File: config.mk
export PLATFORM = ihp-sg13g2
export DESIGN_NAME = div_pool_unit_flat
export DESIGN_NICKNAME = d
export VERILOG_FILES = /design/src/rtl/div_pool_unit_if.sv /design/src/rtl/div_pool_unit.sv /design/src/flat_wrapper.sv
export SDC_FILE = /design/constraint.sdc
export NUM_CORES = 1
export LEC_CHECK = 0
export ABC_AREA = 1
export BUFFER_PORTS_ARGS = -buffer_cell sg13g2_buf_2
export CORE_ASPECT_RATIO = 0.9
export CORE_UTILIZATION = 63
export CTS_CLUSTER_DIAMETER = 30
export CTS_CLUSTER_SIZE = 5
export DETAILED_ROUTE_END_ITERATION = 16
export PLACE_DENSITY = 0.84
export SETUP_SLACK_MARGIN = 0.1
export SYNTH_ARGS = -nofsm -noshare
export SYNTH_HDL_FRONTEND = slang
export SYNTH_SLANG_ARGS = --single-unit
File: constraint.sdc
create_clock -name clk -period 4.8 [get_ports clk]
set_input_delay 0.72 -clock clk [delete_from_list [all_inputs] [get_ports clk]]
set_output_delay 0.72 -clock clk [all_outputs]
set_load 0.005 [all_outputs]
File: src/rtl/div_pool_unit_if.sv
// Command/status bundle between the MulDiv issue logic and div_pool_unit.
// The unit sits on the slave modport; the issuing pipe drives the master side.
interface div_pool_unit_if #(
    parameter int DATA_WIDTH   = 32,
    parameter int NUM_DIV      = 2,
    parameter int AL_PTR_WIDTH = 6,
    parameter int ID_WIDTH     = (NUM_DIV > 1) ? $clog2(NUM_DIV) : 1
);
    logic                    acquire;
    logic [AL_PTR_WIDTH-1:0] acquireAlPtr;
    logic                    acquireGrant;
    logic [ID_WIDTH-1:0]     acquireId;
    logic                    req;
    logic [ID_WIDTH-1:0]     reqId;
    logic [1:0]              reqCode;
    logic [DATA_WIDTH-1:0]   opA;
    logic [DATA_WIDTH-1:0]   opB;
    logic                    releaseEn;   // 'release' is a reserved word
    logic [ID_WIDTH-1:0]     releaseId;
    logic [ID_WIDTH-1:0]     readId;
    logic [DATA_WIDTH-1:0]   dataOut;
    logic                    flushValid;
    logic                    flushAll;
    logic [AL_PTR_WIDTH-1:0] flushHeadPtr;
    logic [AL_PTR_WIDTH-1:0] flushTailPtr;
    logic [NUM_DIV-1:0]      divFree;
    logic [NUM_DIV-1:0]      divReserved;
    logic [NUM_DIV-1:0]      divBusy;
    logic [NUM_DIV-1:0]      divFinished;

    modport master (
        output acquire, acquireAlPtr, req, reqId, reqCode, opA, opB,
               releaseEn, releaseId, readId, flushValid, flushAll,
               flushHeadPtr, flushTailPtr,
        input  acquireGrant, acquireId, dataOut,
               divFree, divReserved, divBusy, divFinished
    );

    modport slave (
        input  acquire, acquireAlPtr, req, reqId, reqCode, opA, opB,
               releaseEn, releaseId, readId, flushValid, flushAll,
               flushHeadPtr, flushTailPtr,
        output acquireGrant, acquireId, dataOut,
               divFree, divReserved, divBusy, divFinished
    );
endinterface

File: src/rtl/div_pool_unit.sv
// Pool of NUM_DIV restoring radix-2 dividers with grant/req/release and active-list flush.
// Optional feature: DIV_POOL_SPECIAL_EARLY_OUT_EN lets div-by-zero and signed overflow finish early.
module div_pool_unit #(
    parameter int DATA_WIDTH   = 32,
    parameter int NUM_DIV      = 2,
    parameter int AL_PTR_WIDTH = 6,
    parameter int ID_WIDTH     = (NUM_DIV > 1) ? $clog2(NUM_DIV) : 1
) (
    input logic          clk,
    input logic          rst,
    div_pool_unit_if.slave bus
);
    localparam int CNT_W = $clog2(DATA_WIDTH);

    typedef enum logic [1:0] {FREE, RESERVED, PROCESSING, WAITING} phase_t;

    phase_t [NUM_DIV-1:0]                 phase_w;
    logic   [NUM_DIV-1:0][DATA_WIDTH-1:0] res_w;

    logic                  grant;
    logic [ID_WIDTH-1:0]   grant_id;
    logic                  sgn, a_neg, b_neg, divz, ovf;
    logic [DATA_WIDTH-1:0] a_mag, b_mag, spc_res;

    function automatic logic in_range(input logic [AL_PTR_WIDTH-1:0] p,
                                      input logic [AL_PTR_WIDTH-1:0] head,
                                      input logic [AL_PTR_WIDTH-1:0] tail);
        if (head < tail)      return (p >= head) && (p < tail);
        else if (head > tail) return (p >= head) || (p < tail);
        else                  return 1'b0;
    endfunction

    // Lowest-index FREE divider wins; a flush cycle never grants.
    always_comb begin
        grant    = 1'b0;
        grant_id = '0;
        for (int i = NUM_DIV - 1; i >= 0; i--) begin
            if (phase_w[i] == FREE) begin
                grant    = 1'b1;
                grant_id = ID_WIDTH'(i);
            end
        end
        if (!bus.acquire || bus.flushValid) begin
            grant    = 1'b0;
            grant_id = '0;
        end
    end

    assign bus.acquireGrant = grant;
    assign bus.acquireId    = grant_id;

    // Operand preparation is shared: at most one req is accepted per cycle.
    always_comb begin
        sgn   = ~bus.reqCode[0];
        a_neg = sgn & bus.opA[DATA_WIDTH-1];
        b_neg = sgn & bus.opB[DATA_WIDTH-1];
        a_mag = a_neg ? -bus.opA : bus.opA;
        b_mag = b_neg ? -bus.opB : bus.opB;
        divz  = (bus.opB == '0);
        ovf   = sgn && (bus.opA == {1'b1, {(DATA_WIDTH-1){1'b0}}}) && (bus.opB == '1);
        if (divz) spc_res = bus.reqCode[1] ? bus.opA : '1;
        else      spc_res = bus.reqCode[1] ? '0 : {1'b1, {(DATA_WIDTH-1){1'b0}}};
    end

    for (genvar i = 0; i < NUM_DIV; i++) begin : g_div
        phase_t                  phase_q;
        logic [AL_PTR_WIDTH-1:0] ptr_q;
        logic [CNT_W-1:0]        cnt_q;
        logic [DATA_WIDTH-1:0]   quo_q, rem_q, dvs_q, res_q, spc_q;
        logic                    negq_q, negr_q, selrem_q, special_q;
        logic [DATA_WIDTH-1:0]   quo_d, rem_d, fin_d;
        logic [DATA_WIDTH:0]     shf, diff;
        logic                    flush_hit;

        assign flush_hit = bus.flushValid && (phase_q != FREE) &&
                           (bus.flushAll || in_range(ptr_q, bus.flushHeadPtr, bus.flushTailPtr));

        // One restoring step: shift the next dividend bit in, subtract if it fits.
        always_comb begin
            shf  = {rem_q, quo_q[DATA_WIDTH-1]};
            diff = shf - {1'b0, dvs_q};
            if (shf >= {1'b0, dvs_q}) begin
                rem_d = diff[DATA_WIDTH-1:0];
                quo_d = {quo_q[DATA_WIDTH-2:0], 1'b1};
            end else begin
                rem_d = shf[DATA_WIDTH-1:0];
                quo_d = {quo_q[DATA_WIDTH-2:0], 1'b0};
            end
            if (special_q)     fin_d = spc_q;
            else if (selrem_q) fin_d = negr_q ? -rem_d : rem_d;
            else               fin_d = negq_q ? -quo_d : quo_d;
        end

        always_ff @(posedge clk) begin
            if (rst) begin
                phase_q   <= FREE;
                ptr_q     <= '0;
                cnt_q     <= '0;
                quo_q     <= '0;
                rem_q     <= '0;
                dvs_q     <= '0;
                res_q     <= '0;
                spc_q     <= '0;
                negq_q    <= 1'b0;
                negr_q    <= 1'b0;
                selrem_q  <= 1'b0;
                special_q <= 1'b0;
            end else if (flush_hit) begin
                phase_q <= FREE;
                cnt_q   <= '0;
            end else begin
                case (phase_q)
                    FREE: if (grant && grant_id == ID_WIDTH'(i)) begin
                        phase_q <= RESERVED;
                        ptr_q   <= bus.acquireAlPtr;
                    end
                    RESERVED: if (bus.req && bus.reqId == ID_WIDTH'(i)) begin
                        phase_q   <= PROCESSING;
                        quo_q     <= a_mag;
                        rem_q     <= '0;
                        dvs_q     <= b_mag;
                        negq_q    <= a_neg ^ b_neg;
                        negr_q    <= a_neg;
                        selrem_q  <= bus.reqCode[1];
                        special_q <= divz | ovf;
                        spc_q     <= spc_res;
`ifdef DIV_POOL_SPECIAL_EARLY_OUT_EN
                        cnt_q     <= (divz | ovf) ? CNT_W'(DATA_WIDTH - 1) : '0;
`else
                        cnt_q     <= '0;
`endif
                    end
                    PROCESSING: begin
                        quo_q <= quo_d;
                        rem_q <= rem_d;
                        cnt_q <= cnt_q + 1'b1;
                        if (cnt_q == CNT_W'(DATA_WIDTH - 1)) begin
                            phase_q <= WAITING;
                            res_q   <= fin_d;
                        end
                    end
                    WAITING: if (bus.releaseEn && bus.releaseId == ID_WIDTH'(i)) phase_q <= FREE;
                    default: phase_q <= FREE;
                endcase
            end
        end

        assign phase_w[i]         = phase_q;
        assign res_w[i]           = res_q;
        assign bus.divFree[i]     = (phase_q == FREE);
        assign bus.divReserved[i] = (phase_q == RESERVED);
        assign bus.divBusy[i]     = (phase_q == PROCESSING);
        assign bus.divFinished[i] = (phase_q == WAITING);
    end

    always_comb begin
        bus.dataOut = '0;
        for (int i = 0; i < NUM_DIV; i++)
            if (bus.readId == ID_WIDTH'(i)) bus.dataOut = res_w[i];
    end
endmodule

File: src/flat_wrapper.sv
// flat-port wrapper written by rule: the top's interface ports become plain ports
module div_pool_unit_flat 
#(
    parameter int DATA_WIDTH   = 32,
    parameter int NUM_DIV      = 2,
    parameter int AL_PTR_WIDTH = 6,
    parameter int ID_WIDTH     = (NUM_DIV > 1) ? $clog2(NUM_DIV) : 1
)
  (clk, rst, bus_acquire, bus_acquireAlPtr, bus_req, bus_reqId, bus_reqCode, bus_opA, bus_opB, bus_releaseEn, bus_releaseId, bus_readId, bus_flushValid, bus_flushAll, bus_flushHeadPtr, bus_flushTailPtr, bus_acquireGrant, bus_acquireId, bus_dataOut, bus_divFree, bus_divReserved, bus_divBusy, bus_divFinished);
  div_pool_unit_if #(.DATA_WIDTH(DATA_WIDTH), .NUM_DIV(NUM_DIV), .AL_PTR_WIDTH(AL_PTR_WIDTH), .ID_WIDTH(ID_WIDTH)) bus_i ();
  input logic clk;
  input logic rst;
  input wire logic [$bits(bus_i.acquire)-1:0] bus_acquire;
  input wire logic [$bits(bus_i.acquireAlPtr)-1:0] bus_acquireAlPtr;
  input wire logic [$bits(bus_i.req)-1:0] bus_req;
  input wire logic [$bits(bus_i.reqId)-1:0] bus_reqId;
  input wire logic [$bits(bus_i.reqCode)-1:0] bus_reqCode;
  input wire logic [$bits(bus_i.opA)-1:0] bus_opA;
  input wire logic [$bits(bus_i.opB)-1:0] bus_opB;
  input wire logic [$bits(bus_i.releaseEn)-1:0] bus_releaseEn;
  input wire logic [$bits(bus_i.releaseId)-1:0] bus_releaseId;
  input wire logic [$bits(bus_i.readId)-1:0] bus_readId;
  input wire logic [$bits(bus_i.flushValid)-1:0] bus_flushValid;
  input wire logic [$bits(bus_i.flushAll)-1:0] bus_flushAll;
  input wire logic [$bits(bus_i.flushHeadPtr)-1:0] bus_flushHeadPtr;
  input wire logic [$bits(bus_i.flushTailPtr)-1:0] bus_flushTailPtr;
  output wire logic [$bits(bus_i.acquireGrant)-1:0] bus_acquireGrant;
  output wire logic [$bits(bus_i.acquireId)-1:0] bus_acquireId;
  output wire logic [$bits(bus_i.dataOut)-1:0] bus_dataOut;
  output wire logic [$bits(bus_i.divFree)-1:0] bus_divFree;
  output wire logic [$bits(bus_i.divReserved)-1:0] bus_divReserved;
  output wire logic [$bits(bus_i.divBusy)-1:0] bus_divBusy;
  output wire logic [$bits(bus_i.divFinished)-1:0] bus_divFinished;
  assign bus_i.acquire = bus_acquire;
  assign bus_i.acquireAlPtr = bus_acquireAlPtr;
  assign bus_i.req = bus_req;
  assign bus_i.reqId = bus_reqId;
  assign bus_i.reqCode = bus_reqCode;
  assign bus_i.opA = bus_opA;
  assign bus_i.opB = bus_opB;
  assign bus_i.releaseEn = bus_releaseEn;
  assign bus_i.releaseId = bus_releaseId;
  assign bus_i.readId = bus_readId;
  assign bus_i.flushValid = bus_flushValid;
  assign bus_i.flushAll = bus_flushAll;
  assign bus_i.flushHeadPtr = bus_flushHeadPtr;
  assign bus_i.flushTailPtr = bus_flushTailPtr;
  assign bus_acquireGrant = bus_i.acquireGrant;
  assign bus_acquireId = bus_i.acquireId;
  assign bus_dataOut = bus_i.dataOut;
  assign bus_divFree = bus_i.divFree;
  assign bus_divReserved = bus_i.divReserved;
  assign bus_divBusy = bus_i.divBusy;
  assign bus_divFinished = bus_i.divFinished;
  div_pool_unit #(.DATA_WIDTH(DATA_WIDTH), .NUM_DIV(NUM_DIV), .AL_PTR_WIDTH(AL_PTR_WIDTH), .ID_WIDTH(ID_WIDTH)) u_core (.clk(clk), .rst(rst), .bus(bus_i));
endmodule
-- Yosys cells after proc, flatten, opt, wreduce, memory -nomap -nowiden
Index checks and enable logic that the tools add are counted.
Widths: inputs -> output; s select.
- bits in read-only memories: 0
- flip-flop bits (word level): 354
- bits of input ports: 94
- RAM bits: 0
- logic and storage cells: 160
- output and inout port bits: 42
- latch bits: 0
- memories kept: 0
- muxes and demuxes: 49
- div/mod/pow operators: 0
- magnitude comparators: 8
- shift-type cells: 0
- add/sub/neg operators: 10
- reduce and logical (&&, ||, !) cells: 41
- eq/ne operators: 18
- bitwise operators: 10
- multipliers: 0
- operators with widths (cell ; count):
    $mux 32 ; 20
    $pmux 32 s2 ; 4
    $neg 32->32 ; 6
    $ge 33x32->1 ; 2
    $eq 32x32->1 const B ; 2
    $sub 32x32->32 ; 2
    $logic_not 32->1 ; 1
    $reduce_and 3->1 ; 8
    $pmux 5 s2 ; 2
    $lt 6x6->1 ; 3
    $mux 2 ; 8
    $ne 2x1->1 const B ; 8
    $pmux 2 s4 ; 2
    $logic_and 1x1->1 ; 14
    $ge 6x6->1 ; 2
    $mux 1 ; 11
    $add 5x1->5 const B ; 2
    $eq 5x5->1 const B ; 2
    $mux 5 ; 2
    $eq 2x2->1 const B ; 4
    $reduce_and 4->1 ; 2
    $reduce_bool 2->1 ; 4
    $gt 6x6->1 ; 1
    $not 1->1 ; 6
    9 further kinds ; 18

-- Longest topological paths before layout
Gate-level depths: netlist of run 1.
- depth in word-level cells: 8
- depth in mapped cells: 55
- mapped depth without buffers: 53

-- Worst setup path before layout of run 1
Ideal clock, no wire load.
- path type: register to register
- from: register u_core.g_div[0].dvs_q[0]
- to: register u_core.g_div[0].res_q[24]
- cell stages (with the launch flop): 53
- setup time: 120 ps
- arrival time: 3840 ps
- path buffers: 2
- required time: 4680 ps
- period minus slack after synthesis: 3960 ps
- slack: 840 ps
- cell sequence: dfrbpq_1 -> inv_2 -> nor2_2 -> o21ai_1 -> nand2_1 -> nand2_2 -> nand2_2 -> nand2_2 -> nand3_1 -> nand2_2 -> nand3_1 -> nand2_2 -> nand3_1 -> nand2_2 -> nand3_1 -> nand2_1 -> nand3_1 -> nand2_2 -> [17 not listed] -> buf_8 -> nand2_1 -> o21ai_1 -> nand4_1 -> nor3_2 -> nand4_1 -> nor3_2 -> nand4_1 -> nor3_2 -> nand2_2 -> nor2_2 -> nand2_2 -> nor2_2 -> nor2_2 -> xnor2_1 -> o21ai_1 -> nand2b_1 -> a21oi_2
- word-level cells in the longest chain between the ends: 6
- elaborated cells on any way between the ends: 10
- those cells by class: 3 x add/sub; 1 x order compare; 6 x mux
- ends and longest elaborated chain (item ; RTL line ; text):
    from (decl) ; div_pool_unit.sv:69 ; logic [DATA_WIDTH-1:0] quo_q, rem_q, dvs_q, res_q, spc_q;
    from (signal assigned) ; div_pool_unit.sv:121 ; dvs_q <= b_mag;
    $sub 32x32->32 / $ge 33x32->1 (equally long branches) ; div_pool_unit.sv:81, div_pool_unit.sv:82 ;
    $mux 32 / $mux 1 (equally long branches) ; div_pool_unit.sv:82 ; if (shf >= {1'b0, dvs_q}) begin
    $neg 32->32, on equally long branches ; div_pool_unit.sv:90, div_pool_unit.sv:91 ;
    $mux 32, on equally long branches ; div_pool_unit.sv:90, div_pool_unit.sv:91 ;
    $mux 32 (*) ; div_pool_unit.sv:90 ; else if (selrem_q) fin_d = negr_q ? -rem_d : rem_d;
    $mux 32 (*) ; div_pool_unit.sv:89 ; if (special_q) fin_d = spc_q;
    to (signal assigned) ; div_pool_unit.sv:139 ; res_q <= fin_d;
    to (decl) ; div_pool_unit.sv:69 ;
Mark *: on every way between the ends. The rest lies on a longest branch, timed or not.
A chain may end at the register's enable or synchronous reset.

-- Worst setup path in the final report of run 1
- from: register u_core.g_div[1].dvs_q[1]
- to: register u_core.g_div[1].res_q[24]
- word-level cells in the longest chain between the ends: 6
- elaborated cells on any way between the ends: 10
- those cells by class: 3 x add/sub; 1 x order compare; 6 x mux
- ends and longest elaborated chain (item ; RTL line):
    from (decl) ; div_pool_unit.sv:69
    from (signal assigned) ; div_pool_unit.sv:121
    $sub 32x32->32 / $ge 33x32->1 (equally long branches) ; div_pool_unit.sv:81, div_pool_unit.sv:82
    $mux 32 / $mux 1 (equally long branches) ; div_pool_unit.sv:82
    $neg 32->32, on equally long branches ; div_pool_unit.sv:90, div_pool_unit.sv:91
    $mux 32, on equally long branches ; div_pool_unit.sv:90, div_pool_unit.sv:91
    $mux 32 (*) ; div_pool_unit.sv:90
    $mux 32 (*) ; div_pool_unit.sv:89
    to (signal assigned) ; div_pool_unit.sv:139
    to (decl) ; div_pool_unit.sv:69
Marked as above.

==> results of run 1 <==
[sequential cells by signal (all words and copies together) (netlist names), 4 cells and up]
signal / count
u_core.g_div.res_q: 64
u_core.g_div.rem_q: 64
u_core.g_div.cnt_q: 10
u_core.g_div.dvs_q: 64
u_core.g_div.spc_q: 64
u_core.g_div.quo_q: 64
u_core.g_div.ptr_q: 12
u_core.g_div.phase_q: 4
[worst min-delay path by stage]
stage                         startpoint  cells past startpoint  slack [ps]                         to
3_5_place_dp   u_core.g_div[0].res_q[29]                      2         300  u_core.g_div[0].res_q[29]
2_1_floorplan  u_core.g_div[1].dvs_q[10]                      2         280  u_core.g_div[1].dvs_q[10]
6_report        u_core.g_div[1].cnt_q[2]                      2         300   u_core.g_div[1].cnt_q[2]
4_1_cts        u_core.g_div[0].res_q[29]                      2         300  u_core.g_div[0].res_q[29]
5_1_grt         u_core.g_div[1].res_q[7]                      2         320   u_core.g_div[1].res_q[7]
3_3_place_gp    u_core.g_div[1].dvs_q[7]                      2         290   u_core.g_div[1].dvs_q[7]
[cell usage in the layout, fill, tap and decap left out, types with 30 or more instances in the layout]
cell / synthesis / layout
sg13g2_a21oi_1: 504 / 486
sg13g2_a22oi_1: 60 / 60
sg13g2_buf_1: 258 / 401
sg13g2_buf_16: 5 / 129
sg13g2_buf_2: 2 / 152
sg13g2_dfrbpq_1: 354 / 348
sg13g2_inv_1: 327 / 344
sg13g2_inv_2: 9 / 32
sg13g2_mux2_1: 30 / 30
sg13g2_nand2_1: 453 / 422
sg13g2_nand2_2: 49 / 80
sg13g2_nand2b_1: 124 / 122
sg13g2_nand3_1: 172 / 172
sg13g2_nor2_1: 276 / 271
sg13g2_nor2b_1: 36 / 36
sg13g2_o21ai_1: 444 / 444
sg13g2_tiehi: 1 / 354
sg13g2_xnor2_1: 121 / 121
sg13g2_xor2_1: 41 / 41
[per-layer routing]
| metal | up-vias | GRT usage (%) |
|---|---|---|
| Metal1 | 12900 | - |
| Metal2 | 12600 | 39.5 |
| Metal3 | 2182 | 26.8 |
| Metal4 | 108 | 1.50 |
| Metal5 | - | 0.249 |
[area by class of cell]
| cell class | instances | share of cell area [%] |
|---|---|---|
| multi-input combinational | 2488 | 41.6 |
| sequential | 354 | 30.9 |
| clock buffer | 150 | 11.3 |
| timing repair buffer | 559 | 7.85 |
| tie | 354 | 4.57 |
| inverter | 337 | 3.32 |
| clock inverter | 42 | 0.484 |
[synthesized netlist by cell type (all sizes together) (41+ instances only)]
master,count,area (sq um)
nand2b,128,1180
o21ai,444,4030
a22oi,60,651
xnor2,121,1760
a21oi,512,4690
dfrbpq,354,17300
nor2,285,2100
xor2,41,595
nand3,172,1560
inv,337,1860
buf,295,2720
nand2,502,3820
[through the flow]
stage | util [%] | hold WS [ps] | setup TNS (ps) | std cells | area [sq um]
global placement | 68.5 | 291 | 0 | 3940 | 48100
CTS | 78.0 | 304 | 0 | 4138 | 54800
floorplan | - | 277 | 0 | 3829 | 47600
global route | 80.1 | 316 | -10040 | 4284 | 56200
detailed placement | 68.5 | 297 | -27.5 | 3940 | 48100
finish | 80.1 | 304 | -395 | 4284 | 56200
[cell families (layout without fill, tap and decap cells)]
logic type	Yosys count	count (layout)	share of synthesized area [%]
xor gates and xnor gates	162	162	5.22
muxes	30	30	1.21
and+or+nand+nor	1232	1232	22.6
other	1	354	0.0161
buffers and inverters	633	1088	10.2
DFF	354	354	38.5
AOI/OAI and AO/OA	1064	1064	22.2
[repair_timing]
action,in CTS,in global routing
pin swaps,4,81
resized for setup,2,80
setup endpoints to repair,14,100
setup buffers,6,146
[tightest hold or removal path: stages, from the launching register on]
cell	delay, ps
sg13g2_dfrbpq_1	170
sg13g2_nand2_1	40
sg13g2_a21oi_1	50
==> out/results.ini, run 1 <==
[run_status]
run_status=complete, but fails checks
failing_checks=max-fanout violations, negative setup slack

[cells_and_area]
drive_above_1_share_pct=11.4
area_of_the_multi_input_gates_sq_um=23400
areaGrowthSynthToFinish_pct=24.7
n_fill_cell=2759
layout.nets=4304
antenna_cells=0
register_area_sq_um=17400

[sta]
timing.max_slew.rel_slack_pct=80.3
postLayoutSetupSlackWorst_ps=-118
finalMaxSlewViolations=0
post-route-period-util_pct=102
report.final.hold_viol_count=0
finalWorstPathRequiredPeriod_ps=4920
unrepaired_setup_endpoints_after_global_routing=yes
finalSetupViolations=11
fanout_violations=1
worstMarginPinSlew_ps=494
finClkSkew_ps=16.5
fmaxAchievable_mhz=203

[floorplan]
n_tap_cell=0
die_h_microns=289
initial_utilization_pct=64.2
floorplan.die_area_sq_um=91500
num_rows=66
i_o_pin_total=136
placeableCoreArea_sq_um=70200
die_w_microns=317

[synthesis]
number_of_warnings_reported_in_the_yosys_synthesis_log=1
synthesis.instances=3476
synth_seq_area_share_pct=38.5
synthesis.area_per_instance_sq_um=13.0
post_synth_instance_area_sq_um=45100
synth-seq-cells=354
synth_top_flop_cell=sg13g2_dfrbpq_1
netlist-cell-type-count=37

[clock_tree]
clock_tree_from_tritoncts=built
clock_path_buffers=3
cts_made_buffers=116
cts-root-buf=sg13g2_buf_16
cts_num_sinks=354
cts.hold.buffers_added=0
worstSkewPairLatency_ps=340
cts.htree.levels=4
cts.reportedPaths.clkPinSlew_ps=20

[drt]
drc=0
metal2_routed_length_microns=55100
route.detailed.vias_per_inst=6.49
wl_metal3_microns=54300
route.metal4.wl_microns=14600
wire_per_inst_microns=29.2
detailedRoute.firstPassIterationCount=5
drtIter0Drc=2993
postRouteWirelength_microns=125000
ant_nets=0
via_count=27800
top_signal_layer_used=Metal5

[setup_path]
worst_path_most_repeated_cell=sg13g2_nand2_2
critPathLaunchType=flop
worst-setup-path-type=reg -> reg
critical_path_depth=50
path_delay_family=simple AND/OR/NAND/NOR gates
critical-path-slowest-cell=sg13g2_o21ai_1
cp-startpoint=u_core.g_div[1].dvs_q[1]
setup.worst_path.end=u_core.g_div[1].res_q[24]
worst_r2r_endpoint=u_core.g_div[1].res_q[24]
reg2reg_depth=50
cp_data_required_time_ps=5000
timing.critical_path.arrival_ps=5120
crit_buf_inv=2
worstSetupEndpointType=flop
reg2reg_from=u_core.g_div[1].dvs_q[1]
delay_of_the_slowest_cell_on_the_worst_path_ps=260
regToRegSetupSlack_ps=-120
critical_path.max_fanout=5

[placed_design]
detailedPlacementHpwl_microns=91900
globalplace.congestion=0.572
worst_slack_at_placement_ps=-27.5
numPortBuffers=135

[worst_hold_path]
worst_hold_path_type=reg -> reg

[global_route]
grt_overflow_total=0
track_usage_pct=16.7
grt_start_max_net_pins=17
antenna_found_initial=0
grt_pass1_vias=24900
global_route_wire_length_before_repair_microns=179000

[run]
maxCapViolations=0

Power of run 1 is left out: the tool's default activity adds up to more than one toggle a clock period on the data nets, which glitch-free logic cannot reach.
==> run 2: changes to the inputs <==
--- a/config.mk
+++ b/config.mk
@@ -14,6 +14,7 @@
 export DETAILED_ROUTE_END_ITERATION = 16
 export PLACE_DENSITY = 0.84
 export SETUP_SLACK_MARGIN = 0.1
+export SKIP_LAST_GASP = 1
 export SYNTH_ARGS = -nofsm -noshare
 export SYNTH_HDL_FRONTEND = slang
 export SYNTH_SLANG_ARGS = --single-unit
==> run 2 against run 1 <==
  * The run still ends with max-fanout violations, negative setup slack unresolved
  * First-iteration DRC count decreased by 1.7%
  * Count of clock-buffer cells in the layout is the same
  * Critical path depth unchanged
  * Utilization is essentially flat
  * Final area about the same
==> out/results.ini, run 2 (synthesis results as in run 1) <==
[run_status]
run_status=complete, but fails checks
failing_checks=max-fanout violations, negative setup slack

[sta]
finalWorstPathRequiredPeriod_ps=4920
fmaxAchievable_mhz=203
finClkSkew_ps=13.6
postLayoutSetupSlackWorst_ps=-122
post-route-period-util_pct=103
finalSetupViolations=12
timing.max_slew.rel_slack_pct=79.8
report.final.hold_viol_count=0
unrepaired_setup_endpoints_after_global_routing=yes
fanout_violations=1
worstMarginPinSlew_ps=507
finalMaxSlewViolations=0

[floorplan]
die_h_microns=289
floorplan.die_area_sq_um=91500
num_rows=66
i_o_pin_total=136
placeableCoreArea_sq_um=70200
n_tap_cell=0
die_w_microns=317
initial_utilization_pct=64.2

[global_route]
global_route_wire_length_before_repair_microns=179000
grt_pass1_vias=24900
antenna_found_initial=0
track_usage_pct=16.7
grt_start_max_net_pins=17
grt_overflow_total=0

[drt]
drtIter0Drc=2943
metal2_routed_length_microns=55800
drc=0
via_count=27900
ant_nets=0
route.metal4.wl_microns=14800
route.detailed.vias_per_inst=6.51
wire_per_inst_microns=29.5
postRouteWirelength_microns=126000
detailedRoute.firstPassIterationCount=6
wl_metal3_microns=54500

[setup_path]
worstSetupEndpointType=flop
cp_data_required_time_ps=5000
worst-setup-path-type=reg -> reg
critPathLaunchType=flop
critical-path-slowest-cell=sg13g2_o21ai_1
worst_path_most_repeated_cell=sg13g2_nand2_2
timing.critical_path.arrival_ps=5120
delay_of_the_slowest_cell_on_the_worst_path_ps=270
critical_path.max_fanout=5

[clock_tree]
clock_path_buffers=3
cts_num_sinks=354
cts.reportedPaths.clkPinSlew_ps=20
clock_tree_from_tritoncts=built
cts.hold.buffers_added=0
cts-root-buf=sg13g2_buf_16
worstSkewPairLatency_ps=340
cts.htree.levels=4
cts_made_buffers=116

[cells_and_area]
final_cell_mix=sg13g2_a21oi_1, sg13g2_o21ai_1, sg13g2_nand2_1, sg13g2_buf_1, sg13g2_tiehi
layout.nets=4304
areaGrowthSynthToFinish_pct=24.7
antenna_cells=0
drive_above_1_share_pct=11.3
layout.cells.non_filler=4284
most_common_library_cell_in_the_layout_ignoring_fill_and_taps=sg13g2_a21oi_1

[worst_hold_path]
worst_hold_path_type=reg -> reg

[placed_design]
placed_cells=3940
detailedPlacementHpwl_microns=91900
globalplace.congestion=0.572
numPortBuffers=135
worst_slack_at_placement_ps=-27.5

[run]
maxCapViolations=0

run 2: cell types whose count changed in the layout (fill, tap and decap cells not counted):
cell and change:
sg13g2_nand2_1 +3, sg13g2_nand2_2 -3
run 2: timing repair:
action | in CTS | in global routing
setup endpoints to repair | 14 | 100
pin swaps | 4 | 81
resized for setup | 2 | 77
setup buffers | 6 | 146
run 2: final cells by class:
cell class	count	area, sq um
Fill cell	2757	14000
Timing Repair Buffer	559	4410
Clock buffer	150	6350
Inverter	337	1870
Clock inverter	42	272
Multi-Input combinational cell	2488	23400
Tie cell	354	2570
Sequential cell	354	17400
run 2: metrics by stage:
stage / cell area [sq um] / utilization (%) / hold slack [ps] / TNS [ps]
floorplan: 47600 / - / 277 / 0
global placement: 48100 / 68.5 / 291 / 0
detailed placement: 48100 / 68.5 / 297 / -27.5
CTS: 54800 / 78.0 / 304 / 0
global route: 56200 / 80.1 / 316 / -10520
finish: 56200 / 80.1 / 304 / -535
run 2: worst max-delay path, delay by kind of cell (launching register included):
family	cells	cell delay, ps
xor gates and xnor gates	1	150
and+or+nand+nor	41	3380
AOI/OAI and AO/OA	6	850
buffers and inverters	2	240
DFF	1	190
run 2: worst paths after layout:
| path | from | to | slack (ps) | cells after the start |
|---|---|---|---|---|
| max | u_core.g_div[1].dvs_q[1] | u_core.g_div[1].res_q[24] | -120 | 50 |
| min | u_core.g_div[1].cnt_q[2] | u_core.g_div[1].cnt_q[2] | 300 | 2 |
| max reg2reg | u_core.g_div[1].dvs_q[1] | u_core.g_div[1].res_q[24] | -120 | 50 |
| min reg2reg | u_core.g_div[1].cnt_q[2] | u_core.g_div[1].cnt_q[2] | 300 | 2 |
run 2: routing by layer:
metal	global-route usage, %	vias to the layer above	share of wire (%)
Metal4	1.50	100	12
Metal3	26.8	2197	43
Metal5	0.249	-	0.96
Metal2	39.5	12700	44
Metal1	-	12900	-
Power of run 2 is left out for the same reason.
==> run 3: changes to the inputs <==
--- a/config.mk
+++ b/config.mk
@@ -18,3 +18,4 @@
 export SYNTH_ARGS = -nofsm -noshare
 export SYNTH_HDL_FRONTEND = slang
 export SYNTH_SLANG_ARGS = --single-unit
+export TNS_END_PERCENT = 10
==> run 3 against run 2 <==
  * Sequential share of layout area rose by 0.19 points
  * Highest routed layer unchanged
  * Die area did not move
  * Count of clock-buffer cells in the layout did not move
  * Register-to-register slack barely moved
  * The flow still finishes with violations (max-fanout violations, negative setup slack)
  * Maximum frequency rose by 0.30%
  * Critical path type unchanged
  * Flip-flop and latch count did not move
  * Utilization fell by 0.50 points
  * Routed wire length fell by 1.4%
  * Hold slack barely moved
  * Non-clock buffer count fell by 26
  * Cell count fell by 0.61%
==> out/results.ini, run 3 (synthesis results as in run 1) <==
[placed_design]
placed_cell_area_sq_um=48100
detailedPlacementHpwl_microns=91900
numPortBuffers=135
globalplace.congestion=0.572

[clock_tree]
cts-root-buf=sg13g2_buf_16
clock_path_buffers=3
cts.reportedPaths.clkPinSlew_ps=20
cts_made_buffers=116
worstSkewPairLatency_ps=340
cts.hold.buffers_added=0
cts_num_sinks=354
cts.htree.levels=4
clock_tree_from_tritoncts=built

[sta]
report.final.hold_viol_count=0
finalSetupViolations=13
finClkSkew_ps=12.7
finalMaxSlewViolations=0
post-route-period-util_pct=102
timing.max_slew.rel_slack_pct=81.9
fmaxAchievable_mhz=204
finalWorstPathRequiredPeriod_ps=4910
worstMarginPinSlew_ps=454
unrepaired_setup_endpoints_after_global_routing=yes
postLayoutSetupSlackWorst_ps=-107
fanout_violations=1

[run]
maxCapViolations=0

[global_route]
grt_pass1_vias=24900
track_usage_pct=16.7
global_route_wire_length_before_repair_microns=179000
grt_overflow_total=0
antenna_found_initial=0
grt_start_max_net_pins=17

[cells_and_area]
n_fill_cell=2814
layout.nets=4278
postLayoutCellArea_sq_um=55800
areaGrowthSynthToFinish_pct=23.9
antenna_cells=0
drive_above_1_share_pct=10.6
final_cell_mix=sg13g2_a21oi_1, sg13g2_o21ai_1, sg13g2_nand2_1, sg13g2_buf_1, sg13g2_tiehi
most_common_library_cell_in_the_layout_ignoring_fill_and_taps=sg13g2_a21oi_1

[setup_path]
critical-path-slowest-cell=sg13g2_nand4_1
worst_r2r_endpoint=u_core.g_div[0].res_q[26]
worst-setup-path-type=reg -> reg
setup.worst_path.end=u_core.g_div[0].res_q[26]
reg2reg_depth=55
critical_path_depth=55
cp_data_required_time_ps=5010
regToRegSetupSlack_ps=-110
reg2reg_from=u_core.g_div[0].dvs_q[1]
delay_of_the_slowest_cell_on_the_worst_path_ps=210
critPathLaunchType=flop
worst_path_most_repeated_cell=sg13g2_nand2_2
worstSetupEndpointType=flop
cp-startpoint=u_core.g_div[0].dvs_q[1]
critical_path.max_fanout=6
path_delay_family=simple AND/OR/NAND/NOR gates
crit_buf_inv=5
timing.critical_path.arrival_ps=5110

[worst_hold_path]
min_from=u_core.g_div[1].cnt_q[2]
hold_path_depth=2
worst_hold_path_type=reg -> reg

[floorplan]
num_rows=66
floorplan.die_area_sq_um=91500
die_w_microns=317
initial_utilization_pct=64.2
i_o_pin_total=136
n_tap_cell=0
placeableCoreArea_sq_um=70200
die_h_microns=289

[drt]
ant_nets=0
detailedRoute.firstPassIterationCount=6
wire_per_inst_microns=29.2
route.detailed.vias_per_inst=6.47
via_count=27500
drtIter0Drc=2906
drc=0
postRouteWirelength_microns=124000

[run_status]
run_status=complete, but fails checks
failing_checks=max-fanout violations, negative setup slack

[run 3: cell types whose count changed in the layout (fill, tap and decap cells not counted), moves of 2 or more]
cell and delta:
sg13g2_a21oi_1 +9, sg13g2_a21oi_2 -9, sg13g2_buf_1 -18, sg13g2_buf_2 -6
sg13g2_buf_8 -2, sg13g2_nand2_1 +13, sg13g2_nand2_2 -13
[run 3: what timing repair did]
action                                 4_1_cts  5_1_grt
setup buffers                                6      120
setup endpoints to repair                   14      100
resized for setup                            1       44
pin swaps                                    4       52
endpoints found under the hold margin        0        0
[run 3: area by class of cell]
class	instances	area, sq um	share of cell area [%]
clock buffer	150	6350	11.4
clock inverter	42	272	0.487
inverter	337	1870	3.34
multi-input combinational	2488	23300	41.6
sequential	354	17400	31.1
tie	354	2570	4.60
timing repair buffer	533	4180	7.49
[run 3: worst min-delay path, stage by stage, from the launching register on]
cell             delay (ps)
sg13g2_dfrbpq_1         170
sg13g2_nand2_1           40
sg13g2_a21oi_1           50
[run 3: worst min path at each step]
stage / endpoint / slack (ps)
after floorplan: u_core.g_div[1].dvs_q[10] / 280
after global placement: u_core.g_div[1].dvs_q[7] / 290
after detailed placement: u_core.g_div[0].res_q[29] / 300
after CTS: u_core.g_div[0].res_q[29] / 300
after global routing: u_core.g_div[1].res_q[7] / 320
final: u_core.g_div[1].cnt_q[2] / 300
[run 3: through the flow]
step	utilization (%)	worst slack, ps	cells	hold WS [ps]	setup TNS [ps]
2_1_floorplan	-	840	3829	277	0
3_3_place_gp	68.5	201	3940	291	0
3_5_place_dp	68.5	-27.5	3940	297	-27.5
4_1_cts	78.0	84.1	4138	304	0
5_1_grt	79.6	-436	4258	316	-10070
6_report	79.6	-107	4258	304	-655
[run 3: layer usage]
layer / track usage [%] / up-vias / wire, microns
Metal3: 26.8 / 2031 / 54000
Metal2: 39.5 / 12500 / 55300
Metal5: 0.249 / - / 1570
Metal1: - / 12900 / -
Metal4: 1.50 / 162 / 13600
Power of run 3 is left out for the same reason.
